File: src/rtl/digit_glyph_sequencer.sv
// Maps VGA pixel coordinates onto an NDIG-digit decimal readout. The binary value is
// converted to BCD by a serial double-dabble FSM, and the new digits are committed during blanking.
module digit_glyph_sequencer #(
    parameter int         NDIG     = 4,
    parameter logic [9:0] X0       = 10'd64,
    parameter logic [9:0] Y0       = 10'd64,
    parameter int         SCALE_SH = 2,
    parameter logic [5:0] FG_COLOR = 6'b111111,
    parameter logic [5:0] BG_COLOR = 6'b000000,
    parameter bit         LZB      = 1'b1
) (
    input  logic        clk,
    input  logic        reset_n,
    input  logic [9:0]  x,
    input  logic [9:0]  y,
    input  logic        frame_start,
    input  logic [13:0] value_in,
    input  logic        value_valid,
    output logic [3:0]  glyph_sel,
    output logic [4:0]  glyph_row,
    output logic [4:0]  glyph_col,
    input  logic [5:0]  rom_data,
    output logic [5:0]  pixel_out,
    output logic        busy
);
    localparam int          CELL   = 8 << SCALE_SH;
    localparam logic [10:0] X_END  = 11'(X0) + 11'(NDIG * CELL);
    localparam logic [10:0] Y_END  = 11'(Y0) + 11'(CELL);
    localparam logic [1:0]  LAST   = 2'(NDIG - 1);

    typedef enum logic [1:0] {IDLE, CONVERT, COMMIT} state_t;

    state_t          state;
    logic [13:0]     pending;
    logic            upd;
    logic [29:0]     sr;
    logic [3:0]      cnt;
    logic [3:0][3:0] disp;   // disp[0] = ones digit

    // One double-dabble step: BCD field sits in sr[29:14], binary in sr[13:0].
    function automatic logic [29:0] dd_step(input logic [29:0] s);
        logic [29:0] t;
        t = s;
        for (int i = 0; i < 4; i++)
            if (t[14+4*i +: 4] >= 4'd5)
                t[14+4*i +: 4] = t[14+4*i +: 4] + 4'd3;
        return t << 1;
    endfunction

    always_ff @(posedge clk or negedge reset_n) begin
        if (!reset_n) begin
            state   <= IDLE;
            pending <= '0;
            upd     <= 1'b0;
            sr      <= '0;
            cnt     <= '0;
            disp    <= '0;
            busy    <= 1'b0;
        end else begin
            case (state)
                IDLE: if (frame_start && upd) begin
                    sr    <= {16'b0, pending};
                    upd   <= 1'b0;
                    cnt   <= '0;
                    busy  <= 1'b1;
                    state <= CONVERT;
                end
                CONVERT: begin
                    sr  <= dd_step(sr);
                    cnt <= cnt + 4'd1;
                    if (cnt == 4'd13) state <= COMMIT;
                end
                COMMIT: begin
                    disp  <= sr[29:14];
                    busy  <= 1'b0;
                    state <= IDLE;
                end
                default: state <= IDLE;
            endcase
            // Placed after the FSM so a same-cycle capture survives the upd clear.
            if (value_valid) begin
                pending <= (value_in > 14'd9999) ? 14'd9999 : value_in;
                upd     <= 1'b1;
            end
        end
    end

    // Stage 1: coordinate decode
    logic       in_field, blank;
    logic [1:0] slot;
    logic [2:0] col_c, row_c;
    logic [3:0] digit_c;
    logic [3:0] lz;

    assign in_field = (x >= X0) && ({1'b0, x} < X_END) && (y >= Y0) && ({1'b0, y} < Y_END);
    assign slot     = 2'((x - X0) >> (3 + SCALE_SH));
    assign col_c    = 3'((x - X0) >> SCALE_SH);
    assign row_c    = 3'((y - Y0) >> SCALE_SH);
    assign digit_c  = disp[LAST - slot];

    // lz[s]: every displayed digit from the leftmost through slot s is zero
    always_comb begin
        logic acc;
        acc = 1'b1;
        lz  = '0;
        for (int s = 0; s < NDIG; s++) begin
            acc   = acc & (disp[NDIG-1-s] == 4'd0);
            lz[s] = acc;
        end
    end

    assign blank = LZB && (slot < LAST) && lz[slot];

    logic in_field_d, blank_d;

    always_ff @(posedge clk or negedge reset_n) begin
        if (!reset_n) begin
            glyph_sel  <= '0;
            glyph_row  <= '0;
            glyph_col  <= '0;
            in_field_d <= 1'b0;
            blank_d    <= 1'b0;
            pixel_out  <= '0;
        end else begin
            in_field_d <= in_field;
            blank_d    <= in_field && blank;
            if (in_field) begin
                glyph_sel <= digit_c;
                glyph_row <= {2'b00, row_c};
                glyph_col <= {2'b00, col_c};
            end else begin
                glyph_sel <= '0;
                glyph_row <= '0;
                glyph_col <= '0;
            end
            // Stage 2: rom_data answers the stage-1 address combinationally
            pixel_out <= (in_field_d && !blank_d && rom_data == 6'd0) ? FG_COLOR : BG_COLOR;
        end
    end
endmodule

File: config.mk
export PLATFORM = ihp-sg13g2
export DESIGN_NAME = digit_glyph_sequencer
export DESIGN_NICKNAME = d
export VERILOG_FILES = /design/src/rtl/digit_glyph_sequencer.sv
export SDC_FILE = /design/constraint.sdc
export NUM_CORES = 1
export LEC_CHECK = 0
export BUFFER_PORTS_ARGS = -buffer_cell sg13g2_buf_2
export CAP_MARGIN = 20
export CORE_MARGIN = 24
export CORE_UTILIZATION = 60
export DETAILED_ROUTE_END_ITERATION = 10
export GPL_ROUTABILITY_DRIVEN = 1
export PLACE_DENSITY = 0.93
export RECOVER_POWER = 25
export SKIP_LAST_GASP = 1
export SLEW_MARGIN = 40
export SYNTH_ARGS = -nofsm -noshare
export SYNTH_HDL_FRONTEND = slang
export SYNTH_SLANG_ARGS = --single-unit
File: constraint.sdc
create_clock -name clk -period 2.63 [get_ports clk]
set_clock_uncertainty 0.1 [all_clocks]
set_input_delay 0 -clock clk [delete_from_list [all_inputs] [get_ports clk]]
set_output_delay 0 -clock clk [all_outputs]
set_load 0.02 [all_outputs]
File: ihp-sg13g2_excerpts/config.mk
# Excerpt of ihp-sg13g2/config.mk
# A value set with ?= is a default, which the design's own settings replace.
export DONT_USE_CELLS += \
sg13g2_lgcp_1 \
sg13g2_sighold \
sg13g2_slgcp_1 \
sg13g2_dfrbp_2
export CORE_MARGIN ?= 17.5
export PLACE_DENSITY ?= 0.65
export MIN_ROUTING_LAYER    ?= Metal2
export MAX_ROUTING_LAYER    ?= Metal5
File: ihp-sg13g2_excerpts/tech.lef
# Excerpt of ihp-sg13g2/lef/sg13g2_tech.lef
LAYER Metal2
  TYPE ROUTING ;
  DIRECTION VERTICAL ;
  PITCH 0.48 ;
  WIDTH 0.20 ;
END Metal2
LAYER Metal3
  TYPE ROUTING ;
  DIRECTION HORIZONTAL ;
  PITCH 0.42 ;
  WIDTH 0.20 ;
END Metal3
LAYER Metal4
  TYPE ROUTING ;
  DIRECTION VERTICAL ;
  PITCH 0.48 ;
  WIDTH 0.20 ;
END Metal4
LAYER Metal5
  TYPE ROUTING ;
  DIRECTION HORIZONTAL ;
  PITCH 0.42 ;
  WIDTH 0.20 ;
END Metal5
# Excerpt of ihp-sg13g2/lef/sg13g2_stdcell.lef
SITE CoreSite
  CLASS CORE ;
  SIZE 0.48 BY 3.78 ;
END CoreSite
File: ihp-sg13g2_excerpts/setRC.tcl
# Excerpt of ihp-sg13g2/setRC.tcl
# kohm/um and pF/um, for estimates until the routed wires are extracted.
set_layer_rc -layer Metal2 -resistance 2.53519E-03 -capacitance 1.69121E-04
set_layer_rc -layer Metal3 -resistance 1.54329E-03 -capacitance 1.82832E-04
set_layer_rc -layer Metal4 -resistance 6.31424E-04 -capacitance 1.66454E-04
set_layer_rc -layer Metal5 -resistance 6.84051E-04 -capacitance 8.57431E-05
set_wire_rc -signal -resistance 2.07259E-03 -capacitance 1.73072E-04
set_wire_rc -clock -resistance 2.48603E-03 -capacitance 1.44812E-04
File: ihp-sg13g2_excerpts/cells.lib
/* Excerpt of the cell library that the flow read, with its values unchanged. It holds, for a
   selection of cell families, the type with the most total area after synthesis of run 1. It also
   covers part of the worst setup path after layout of run 1. Delay tables are given for some arcs
   of that path, cut to the rows and columns near its slews and loads. Where several tables fit an
   arc's edges, the slowest sets its delay; tables that set no delay on this path are left out.
   Other cells, attributes and tables are omitted. */
/* ihp-sg13g2/lib/sg13g2_stdcell_typ_1p20V_25C.lib */
library (sg13g2_stdcell_typ_1p20V_25C) {
  delay_model : table_lookup;
  capacitive_load_unit (1,pf);
  leakage_power_unit : "1pW";
  time_unit : "1ns";
  voltage_unit : "1V";
  nom_temperature : 25;
  nom_voltage : 1.2;
  operating_conditions (sg13g2_stdcell_typ_1p20V_25C) {
    process : 1;
    temperature : 25;
    voltage : 1.2;
  }
  lu_table_template (TIMING_DELAY_7x7ds1) {
    variable_1 : input_net_transition;
    variable_2 : total_output_net_capacitance;
  }
  cell (sg13g2_buf_2) {
    area : 9.072;
    pin (X) {
      direction : "output";
      function : "A";
      max_capacitance : 0.6;
      timing () {
        related_pin : "A";
        timing_sense : positive_unate;
        timing_type : combinational;
        cell_rise (TIMING_DELAY_7x7ds1) {
          index_1 ("0.0186, 0.0966, 0.174");
          index_2 ("0.001, 0.0468, 0.078");
          values ( \
            "0.0560683, 0.126202, 0.169967", \
            "0.0935084, 0.164723, 0.20844", \
            "0.117733, 0.190429, 0.234213" \
          );
        }
      }
    }
    pin (A) {
      direction : "input";
      capacitance : 0.00261926;
    }
  }
  cell (sg13g2_dfrbpq_1) {
    area : 48.9888;
    cell_leakage_power : 510.516;
    pin (Q) {
      direction : "output";
      function : "IQ";
      max_capacitance : 0.3;
    }
    pin (CLK) {
      direction : "input";
      capacitance : 0.00276968;
    }
    pin (D) {
      direction : "input";
      capacitance : 0.00141962;
    }
    pin (RESET_B) {
      direction : "input";
      capacitance : 0.00508666;
    }
    ff (IQ,IQN) {
      clear : "RESET_B'";
      clocked_on : "CLK";
      next_state : "D";
    }
  }
  cell (sg13g2_mux2_1) {
    area : 18.144;
    cell_leakage_power : 246.339;
    pin (X) {
      direction : "output";
      function : "(!S*A0)+(S*A1)";
      max_capacitance : 0.3;
    }
    pin (A0) {
      direction : "input";
      capacitance : 0.00278055;
    }
    pin (A1) {
      direction : "input";
      capacitance : 0.00288461;
    }
    pin (S) {
      direction : "input";
      capacitance : 0.00505031;
    }
  }
  cell (sg13g2_nand2_1) {
    area : 7.2576;
    pin (Y) {
      direction : "output";
      function : "!(A*B)";
      max_capacitance : 0.3;
      timing () {
        related_pin : "B";
        timing_sense : negative_unate;
        timing_type : combinational;
        cell_fall (TIMING_DELAY_7x7ds1) {
          index_1 ("0.0186, 0.0966");
          index_2 ("0.001, 0.0234");
          values ( \
            "0.0350609, 0.128175", \
            "0.0596944, 0.16506" \
          );
        }
      }
    }
    pin (A) {
      direction : "input";
      capacitance : 0.00288593;
    }
    pin (B) {
      direction : "input";
      capacitance : 0.00297812;
    }
  }
  cell (sg13g2_nand2b_1) {
    area : 9.072;
    pin (Y) {
      direction : "output";
      function : "!(!A_N*B)";
      max_capacitance : 0.3;
      timing () {
        related_pin : "B";
        timing_sense : negative_unate;
        timing_type : combinational;
        cell_fall (TIMING_DELAY_7x7ds1) {
          index_1 ("0.0966, 0.174, 0.3294");
          index_2 ("0.001, 0.0234, 0.039");
          values ( \
            "0.0611691, 0.167966, 0.232847", \
            "0.0754259, 0.198831, 0.266945", \
            "0.0940075, 0.24977, 0.326231" \
          );
        }
      }
    }
    pin (A_N) {
      direction : "input";
      capacitance : 0.00224218;
    }
    pin (B) {
      direction : "input";
      capacitance : 0.00302537;
    }
  }
  cell (sg13g2_o21ai_1) {
    area : 9.072;
    cell_leakage_power : 126.64;
    pin (Y) {
      direction : "output";
      function : "!((A1+A2)*B1)";
      max_capacitance : 0.3;
      timing () {
        related_pin : "B1";
        timing_sense : negative_unate;
        timing_type : combinational;
        when : "(!A1 * A2)";
        cell_rise (TIMING_DELAY_7x7ds1) {
          index_1 ("0.0186, 0.0966");
          index_2 ("0.001, 0.0234");
          values ( \
            "0.0262113, 0.103863", \
            "0.049992, 0.147256" \
          );
        }
      }
    }
    pin (A1) {
      direction : "input";
      capacitance : 0.00337155;
    }
    pin (A2) {
      direction : "input";
      capacitance : 0.0033406;
    }
    pin (B1) {
      direction : "input";
      capacitance : 0.00320963;
    }
  }
}
## Use of the excerpt's cells after synthesis of run 1

Cells by type:

| cell | number | area (µm²) |
|---|---|---|
| dfrbpq_1 | 81 | 3,968.1 |
| mux2_1 | 51 | 925.3 |
| o21ai_1 | 26 | 235.9 |
| nand2_1 | 20 | 145.2 |
| nand2b_1 | 11 | 99.8 |
| buf_2 | 7 | 63.5 |
| other types (25) | 129 | 1,331.4 |
| all cells | 325 | 6,769.1 |

## Cell delays on the worst setup path of the routed design of run 1

With extracted wires. A load is pins plus wire; the timer also models wire resistance, so a delay can differ from the table's value at that load.

| start of the path | value |
|---|---|
| path kind | input to register |
| arrival at the input port | 0.0000 ns |

Arc by arc:

| cell | timing arc | edges | input wire delay (ns) | input transition (ns) | fanout | load capacitance (pF) | cell delay (ns) | arrival at the output (ns) |
|---|---|---|---|---|---|---|---|---|
| dlygate4sd3_1 | A -> X | rise -> rise | 0.0001 | 0.0002 | 1 | 0.0072 | 0.3569 | 0.3570 |
| buf_2 | A -> X | rise -> rise | 0.0001 | 0.0491 | 5 | 0.0225 | 0.1037 | 0.4608 |
| buf_1 | A -> X | rise -> rise | 0.0003 | 0.0562 | 8 | 0.0358 | 0.1660 | 0.6271 |
| nand2b_1 | B -> Y | rise -> fall | 0.0001 | 0.1510 | 1 | 0.0070 | 0.1030 | 0.7302 |
| dlygate4sd3_1 | A -> X | fall -> fall | 0.0001 | 0.0659 | 1 | 0.0064 | 0.4041 | 1.1343 |
| o21ai_1 | B1 -> Y | fall -> rise | 0.0001 | 0.0464 | 1 | 0.0041 | 0.0464 | 1.1809 |
| dlygate4sd3_1 | A -> X | rise -> rise | 0.0000 | 0.0879 | 1 | 0.0058 | 0.3980 | 1.5789 |
| nand2_1 | B -> Y | rise -> fall | 0.0001 | 0.0444 | 1 | 0.0023 | 0.0488 | 1.6278 |

| at the end point | value |
|---|---|
| arrival time | 1.6279 ns |
| data required time | 2.7366 ns |
| setup slack | 1.1087 ns |

==> results of run 1 <==
-- registers in the layout, indices dropped and copies added, names as in the netlist --
register and flops:
blank_d 1, busy 1, cnt 4, disp 16
glyph_col 3, glyph_row 3, glyph_sel 4, in_field_d 1
pending 14, pixel_out 1, sr 30, state 2
upd 1
-- metal layers --
layer / up-vias / part of all wire (%) / track usage, %
Metal1: 1464 / - / -
Metal2: 1243 / 56 / 20.79
Metal3: 103 / 39 / 10.06
Metal4: 0 / 4.9 / 0.2864
Metal5: - / 0 / 0
-- final cells by class --
class / instances / area (sq um)
multi-input combinational: 210 / 2515
inverter: 8 / 45.36
sequential: 81 / 3968
fill: 381 / 2266
timing repair buffer: 136 / 1530
clock inverter: 15 / 81.65
tie: 4 / 29.03
clock buffer: 17 / 391.9
-- metrics by stage --
stage / power (W) / utilization (%) / instances / hold slack (ns) / cell area [sq um]
floorplan: 0.002963 / - / 328 / -0.04013 / 6791
finish: 0.004007 / 79.07 / 471 / 0.06683 / 8560
CTS: 0.004016 / 79.27 / 471 / 0.05201 / 8582
detailed placement: 0.003166 / 67.20 / 388 / 0.02853 / 7276
global route: 0.004212 / 79.07 / 471 / 0.04555 / 8560
global placement: 0.003099 / 67.20 / 388 / 0.02953 / 7276
-- cell usage in the layout, fill, tap and decap left out, types with 2 or more instances in the layout --
| cell type | synthesis | layout |
|---|---|---|
| sg13g2_dfrbpq_1 | 81 | 81 |
| sg13g2_mux2_1 | 51 | 51 |
| sg13g2_dlygate4sd3_1 | 0 | 51 |
| sg13g2_buf_2 | 7 | 44 |
| sg13g2_buf_1 | 15 | 41 |
| sg13g2_o21ai_1 | 26 | 26 |
| sg13g2_inv_1 | 7 | 22 |
| sg13g2_nand2_1 | 20 | 20 |
| sg13g2_nor2_1 | 18 | 18 |
| sg13g2_and2_1 | 16 | 16 |
| sg13g2_buf_8 | 2 | 16 |
| sg13g2_a21oi_1 | 12 | 12 |
| sg13g2_nand2b_1 | 11 | 11 |
| sg13g2_a22oi_1 | 10 | 10 |
| sg13g2_or2_1 | 7 | 7 |
| sg13g2_nor2b_1 | 6 | 6 |
| sg13g2_nor4_1 | 5 | 5 |
| sg13g2_nor3_1 | 5 | 5 |
| sg13g2_xnor2_1 | 4 | 4 |
| sg13g2_mux4_1 | 4 | 4 |
| sg13g2_nand3_1 | 4 | 4 |
| sg13g2_tielo | 1 | 4 |
| sg13g2_a21o_1 | 3 | 3 |
| sg13g2_or4_1 | 2 | 2 |
-- how the worst min path moves through the flow --
stage | startpoint | end | slack (ns) | depth (start not counted)
after global routing | rom_data[1] | pixel_out[4] | 0.05 | 3
after global placement | rom_data[0] | pixel_out[4] | 0.03 | 2
after floorplan | rom_data[0] | pixel_out[4] | -0.04 | 1
after CTS | rom_data[1] | pixel_out[4] | 0.05 | 3
final | rom_data[1] | pixel_out[4] | 0.07 | 3
after detailed placement | rom_data[0] | pixel_out[4] | 0.03 | 2
-- what timing repair did --
action                                  CTS  global route
gates resized for setup                   0             0
endpoints found under the setup margin    0             0
hold buffers                             51             0
hold endpoints to repair                 44             0
-- power by group through the flow --
| stage | logic, W | clock network [W] | registers [W] |
|---|---|---|---|
| after floorplan | 0.000684 | 0 | 0.00228 |
| after global placement | 0.000771 | 0 | 0.00233 |
| after detailed placement | 0.000816 | 0 | 0.00235 |
| after CTS | 0.000873 | 0.000809 | 0.00233 |
| after global routing | 0.000973 | 0.000868 | 0.00237 |
| final | 0.000882 | 0.000793 | 0.00233 |
-- kinds of logic (layout without fill, tap and decap cells) --
kind of cell,count (synthesis),after routing,synth area share [%]
AO/OA/AOI/OAI,51,51,7.258
XOR/XNOR,4,4,0.8577
buffers and inverters,33,176,4.128
flip-flops,81,81,58.62
multiplexers,55,55,15.92
other,1,4,0.1072
AND/OR/NAND/NOR,100,100,13.11
-- critical path, stage by stage --
cell	delay (ns)
sg13g2_dlygate4sd3_1	0.36
sg13g2_buf_2	0.10
sg13g2_buf_1	0.17
sg13g2_nand2b_1	0.10
sg13g2_dlygate4sd3_1	0.40
sg13g2_o21ai_1	0.05
sg13g2_dlygate4sd3_1	0.40
sg13g2_nand2_1	0.05
==> results list, run 1 <==
- Row Count: 27
* Setup Fix Bufs, Post-CTS: 0
- Global placer's final weighted congestion: 0.5877
* Full die area: 23,780 sq um
* Deepest clock path buffer count: 2
* Final total negative setup slack: 0 ns
- Post-detailed-route count of antenna-violating nets: 0
- After synthesis, the mean cell area works out to 20.83 sq um.
- Sequential cell fraction of total power: 58.2%
- Fraction of the yosys area taken by sequential cells: 58.62%
* Max-cap violations: 0
- Counting flops and latches in the post-synthesis netlist gives 81.
* Metal3 wire length: 4908 um
* Routed length per placed instance: 26.61 um
* Via count of the first global-routing pass: 2,751
- Number of top-level pins: 65
- The post-route netlist has 13.80% of its cells at a drive strength greater than 1.
- The total count of hold-check failures in the final report was 0.
- Number of distinct library cell variants in the gate-level netlist after synthesis: 31
- The max-fanout violation count was 1.
- The endpoint identified for the worst register-to-register timing path is disp[7].
- The routed layout has 2,810 vias.
- From synthesis to final layout, the design area changed by 26.45%.
* Inserted tap cell count: 0
- In this run the worst setup path terminates at pending[2].
* CP Data Required Time: 2.74 ns
* Period utilisation layout: 57.84%
- TritonCTS built the clock tree.
- For this run, the detailed router's first-pass iteration total came to 4.
- The repair_antennas step left the layout with diodes totalling 0.
- Synth Cell Area: 6770 sq um
* Final-stage net count: 502
- Per-cell via count in the routed design: 5.966
- After detailed routing, the number of remaining DRC violations is 0.
- The die is 154.2 um wide.
- The root buffer cell chosen for the clock tree is sg13g2_buf_4.
* Worst-Skew Late Latency: 0.33 ns
- Global routing finished with a remaining overflow of 0.
- Critical Path AT: 1.63 ns
* Total length of routed Metal4 wires: 609 um
- Effective utilization at floorplan: 62.53%
- The run finished, with violations left.
- Failing checks: max-fanout violations
- Once detailed placement completed, the half-perimeter wirelength came to 8306 um.
- GRT Total Usage: 7.461%
* First-pass GRT wire length: 19,730 um
- Setup Slack @ Placement: 1.186 ns
* Maximum fanout count along the critical path: 8
- Cell types occupying the most area after synthesis: sg13g2_dfrbpq_1 59%, sg13g2_mux2_1 14%, sg13g2_o21ai_1 3.5%
- Cell-internal power: 0.003117 W
- Synth Instances: 325
- Number of warnings reported in the yosys synthesis log: 1
* Hold Path Class: primary input to flop
* Cell type with the largest total area after synthesis: sg13g2_dfrbpq_1
* Max Slew Vio Count: 0
* Maximum number of pins on one net before global-route repair: 17
- Crit. End Element: flop
- For the pin with the worst max-slew slack, the measured transition is 0.2998 ns.
- The worst path needs 1.521 ns of the cycle, external delays included.
* Sum of routed wire segments on Metal2: 7013 um
* Placeable Area: 10,830 sq um
- Clock buffers created by TritonCTS: 17
- Total wirelength of the detailed-routed design: 12,530 um
- Combinational logic is responsible for 22.0% of the overall power.
- Launching element type of the critical path: primary input
- Dominant synthesized flop cell: sg13g2_dfrbpq_1
- The worst path meets setup with 1.109 ns of slack.
* Start-to-end type of the worst setup path: primary input to flop
- The initial antenna violation count was 0.
- The share of total power dissipated in the clock network is 19.8%.
- Counting cells, the worst reg-to-reg path comes to 4.
* Drt initial violations: 229
- For this design the static power due to leakage is 220.0 nW.
* Worst rel slew slack: 88.04%
- The commonest cells after synthesis are 81 x sg13g2_dfrbpq_1, 51 x sg13g2_mux2_1, 26 x sg13g2_o21ai_1.
- After clock tree synthesis, the clock-pin slew on the worst setup and hold paths is 0.03 ns.
- The synthesized design devotes to its leading area cell type 58.62% of total area.
- Setup violations remaining at the end of the flow were counted as 0.
* Switch share: 22.20%
- Net switching power figure: 0.0008894 W
* Maximum achievable frequency: 0.6573 GHz
* Highest ir drop seen on vdd: 5.486 mV
- The H-tree was split into 4 levels.
* Slack of the worst reg-to-reg path: 1.21 ns
- Cell with the most instances after synthesis: sg13g2_dfrbpq_1
- The critical path starts at value_valid.
- Setup repair after global routing left no endpoint under its margin.
* Port buffer count: 56
- For this design, the sink count on the clock tree is 81.
* Die Ht: 154.2 um
- Power per Cell Area: 468.1 nW/um^2
* Reg-to-reg startpoint: state[1]
Power figures use the tool's default switching activity.
==> inputs of run 2 (changes only) <==
- CORE_UTILIZATION: 60 -> 56
- PLACE_DENSITY: 0.93 -> 0.87
- clock period: 2.63 -> 1.55 ns (I/O delays scaled with it)
==> run 2 against run 1 <==
The flow still finishes with violations (max-fanout violations); critical path depth is the same; combinational power grew 71%; worst hold slack got worse by 0.030 ns; final cell count shrank 0.21%; first-iteration DRC count fell by 20%; global-route usage decreased by 0.38 points; critical path type unchanged; critical endpoint is now pending[8].
==> results list, run 2 (same netlist as run 1, synthesis figures left out) <==
- Reg with most FFs: sr
- Leftover overflow at the end of global routing: 0
* Worst-Skew Late Latency: 0.33 ns
* Setup Fix Bufs, Post-CTS: 0
- The initial antenna violation count came to 0.
- Final-stage net count: 501
* Diodes inserted: 0
- After the first detailed-routing iteration, the DRC count stood at 183.
- After the flow finishes, the layout carries non-filler instances totaling 470.
- In this run the static leakage power is 266.3 nW.
- Global placer's final weighted congestion: 0.5502
- Compared with the post-synthesis result, the final layout area differs by 25.94%.
* Final total negative setup slack: 0 ns
* Routed length per placed instance: 27.13 um
- Entering global routing, the biggest net connects 17 pins.
- The largest individual stage delay along the critical path comes from the cell sg13g2_dlygate4sd3_1.
- Wires add up to 12,750 um.
* Maximum achievable frequency: 0.6617 GHz
- Clock net sink count: 81
- The number of placed instances, taps included, is 392.
* Hold Path Class: primary input to flop
- Final HPWL DP: 8335 um
* Die Ht: 157.9 um
- The worst setup path is of the primary input to flop kind.
* Critical path, cell by cell: dlygate4sd3_1, buf_2, nor4_2, o21ai_1, nand3_1, dlygate4sd3_1, nand2_1, dlygate4sd3_1
- In this design, the critical path's most frequently occurring cell is sg13g2_dlygate4sd3_1.
* Worst rel slew slack: 86.81%
* First-pass GRT wire length: 19,430 um
- Inserted tap cell count: 0
* Result of the run: complete, but fails checks
- For this run, design rule violations remaining after detail routing come to 0.
- 1st-pass router iterations: 4
* Max Slew Vio Count: 0
* Row Count: 28
- The floorplan step set the die width to 157.9 um.
- CP Data Required Time: 1.66 ns
- Full die area: 24,950 sq um
* Final setup viols: 0
- The total count of hold-check failures in the final report is 0.
* TritonCTS clock tree: built
* Post-detailed-route count of antenna-violating nets: 0
- In the layout the commonest cells are 81 x sg13g2_dfrbpq_1, 51 x sg13g2_mux2_1, 48 x sg13g2_buf_2, 46 x sg13g2_dlygate4sd3_1, 41 x sg13g2_buf_1.
- The total area inside the core boundary comes to 11,630 sq um.
* GRT Total Usage: 7.083%
* Critical Path AT: 1.63 ns
- Failing checks: max-fanout violations
- Vias: 2,851
* Worst Tran Pin Value: 0.3307 ns
- Power comes to 0.006834 W.
- Clock transition time at the flip-flop clock pins of the worst setup and hold paths: 0.04 ns
- The worst setup path is captured at a flop.
- Biggest registers after layout: sr: 30 flops, disp: 16 flops, pending: 14 flops
- Filler cells: 465
* Fraction of final layout cells with drive strength greater than 1: 14.89%
- The tool flagged a number of max-cap violations equal to 0.
- Per-cell via count in the routed design: 6.066
- Launching element type of the critical path: primary input
- For this configuration, the core starts out at a cell density of 58.19%.
* Clock buffers created by TritonCTS: 17
- Via count of the first global-routing pass: 2,831
* Port buffer count: 56
- Power per Cell Area: 801.6 nW/um^2
- CTS root buffer: sg13g2_buf_4
- CP peak stage delay: 0.41 ns
- Maximum fanout count along the critical path: 3
* Most common cell after layout, fill and taps aside: sg13g2_dfrbpq_1
* Deepest clock path buffer count: 2
- Highest ir drop seen on vdd: 9.129 mV
- In the finished design, the share of the clock period the worst path needs comes to 97.50%.
- Setup repair after global routing missed its margin: false
- Minimum clock period after layout: 1.511 ns
- The register with the most flip-flops in the layout has 30 of them.
* Max-fanout violation count: 1
- Slack of the worst reg-to-reg path: 0.07 ns
- Number of top-level pins: 65
- Level count of the clock H-tree: 4
==> run 2: cell count changes in the layout (fill, tap and decap cells not counted), sizes merged <==
| cell | before | now |
|---|---|---|
| dlygate4sd3 | 51 | 46 |
| buf | 102 | 106 |
==> run 2: repair_timing <==
action / CTS / global route
endpoints found under the setup margin: 0 / 7
endpoints found under the hold margin: 42 / 5
hold buffers: 39 / 8
resized for setup: 0 / 2
==> run 2: worst max-delay path: cells and delay by family <==
| kind | cells | cell delay (ns) |
|---|---|---|
| simple gates | 3 | 0.25 |
| compound gates | 1 | 0.09 |
| buf+inv | 4 | 1.28 |
==> run 2: final timing paths <==
check / start / to / cells past startpoint
hold / removal: y[7] / blank_d / 5
setup reg to reg: disp[14] / glyph_sel[2] / 4
min in group asynchronous: reset_n / busy / 2
max in group asynchronous: reset_n / sr[27] / 4
setup / recovery: value_in[4] / pending[8] / 8
hold reg to reg: sr[13] / sr[14] / 2
==> run 2: layout make-up <==
cell class              count  area [sq um]  area share [%]
multi-input cells         210          2526           29.62
tie cells                   4         29.03          0.3405
flip-flops and latches     81          3968           46.54
repair buffers            135          1484           17.41
inverters                   8         45.36          0.5320
clock inverters            15         81.65          0.9577
clock buffers              17         391.9           4.597
==> run 2: power breakdown <==
group          internal, W  switching, W
Sequential         0.00362      0.000337
Clock             0.000807      0.000562
Combinational     0.000856      0.000654
Total              0.00528       0.00155
==> run 2: per-layer routing <==
metal / global-route usage [%] / share of wire, % / wire [um]
Metal2: 18.97 / 54 / 6823
Metal3: 10.20 / 41 / 5287
Metal4: 0.2231 / 5.0 / 642
Metal5: 0 / 0 / 0
==> run 2: through the flow <==
step	hold slack [ns]	instance area [sq um]	setup WS (ns)	util (%)
2_1_floorplan	-0.04013	6791	0.4979	-
3_3_place_gp	0.02977	7317	0.3646	62.90
3_5_place_dp	0.03000	7317	0.3240	62.90
4_1_cts	0.05229	8428	0.05640	72.44
5_1_grt	0.04178	8526	0.002242	73.28
6_report	0.03676	8526	0.03882	73.28
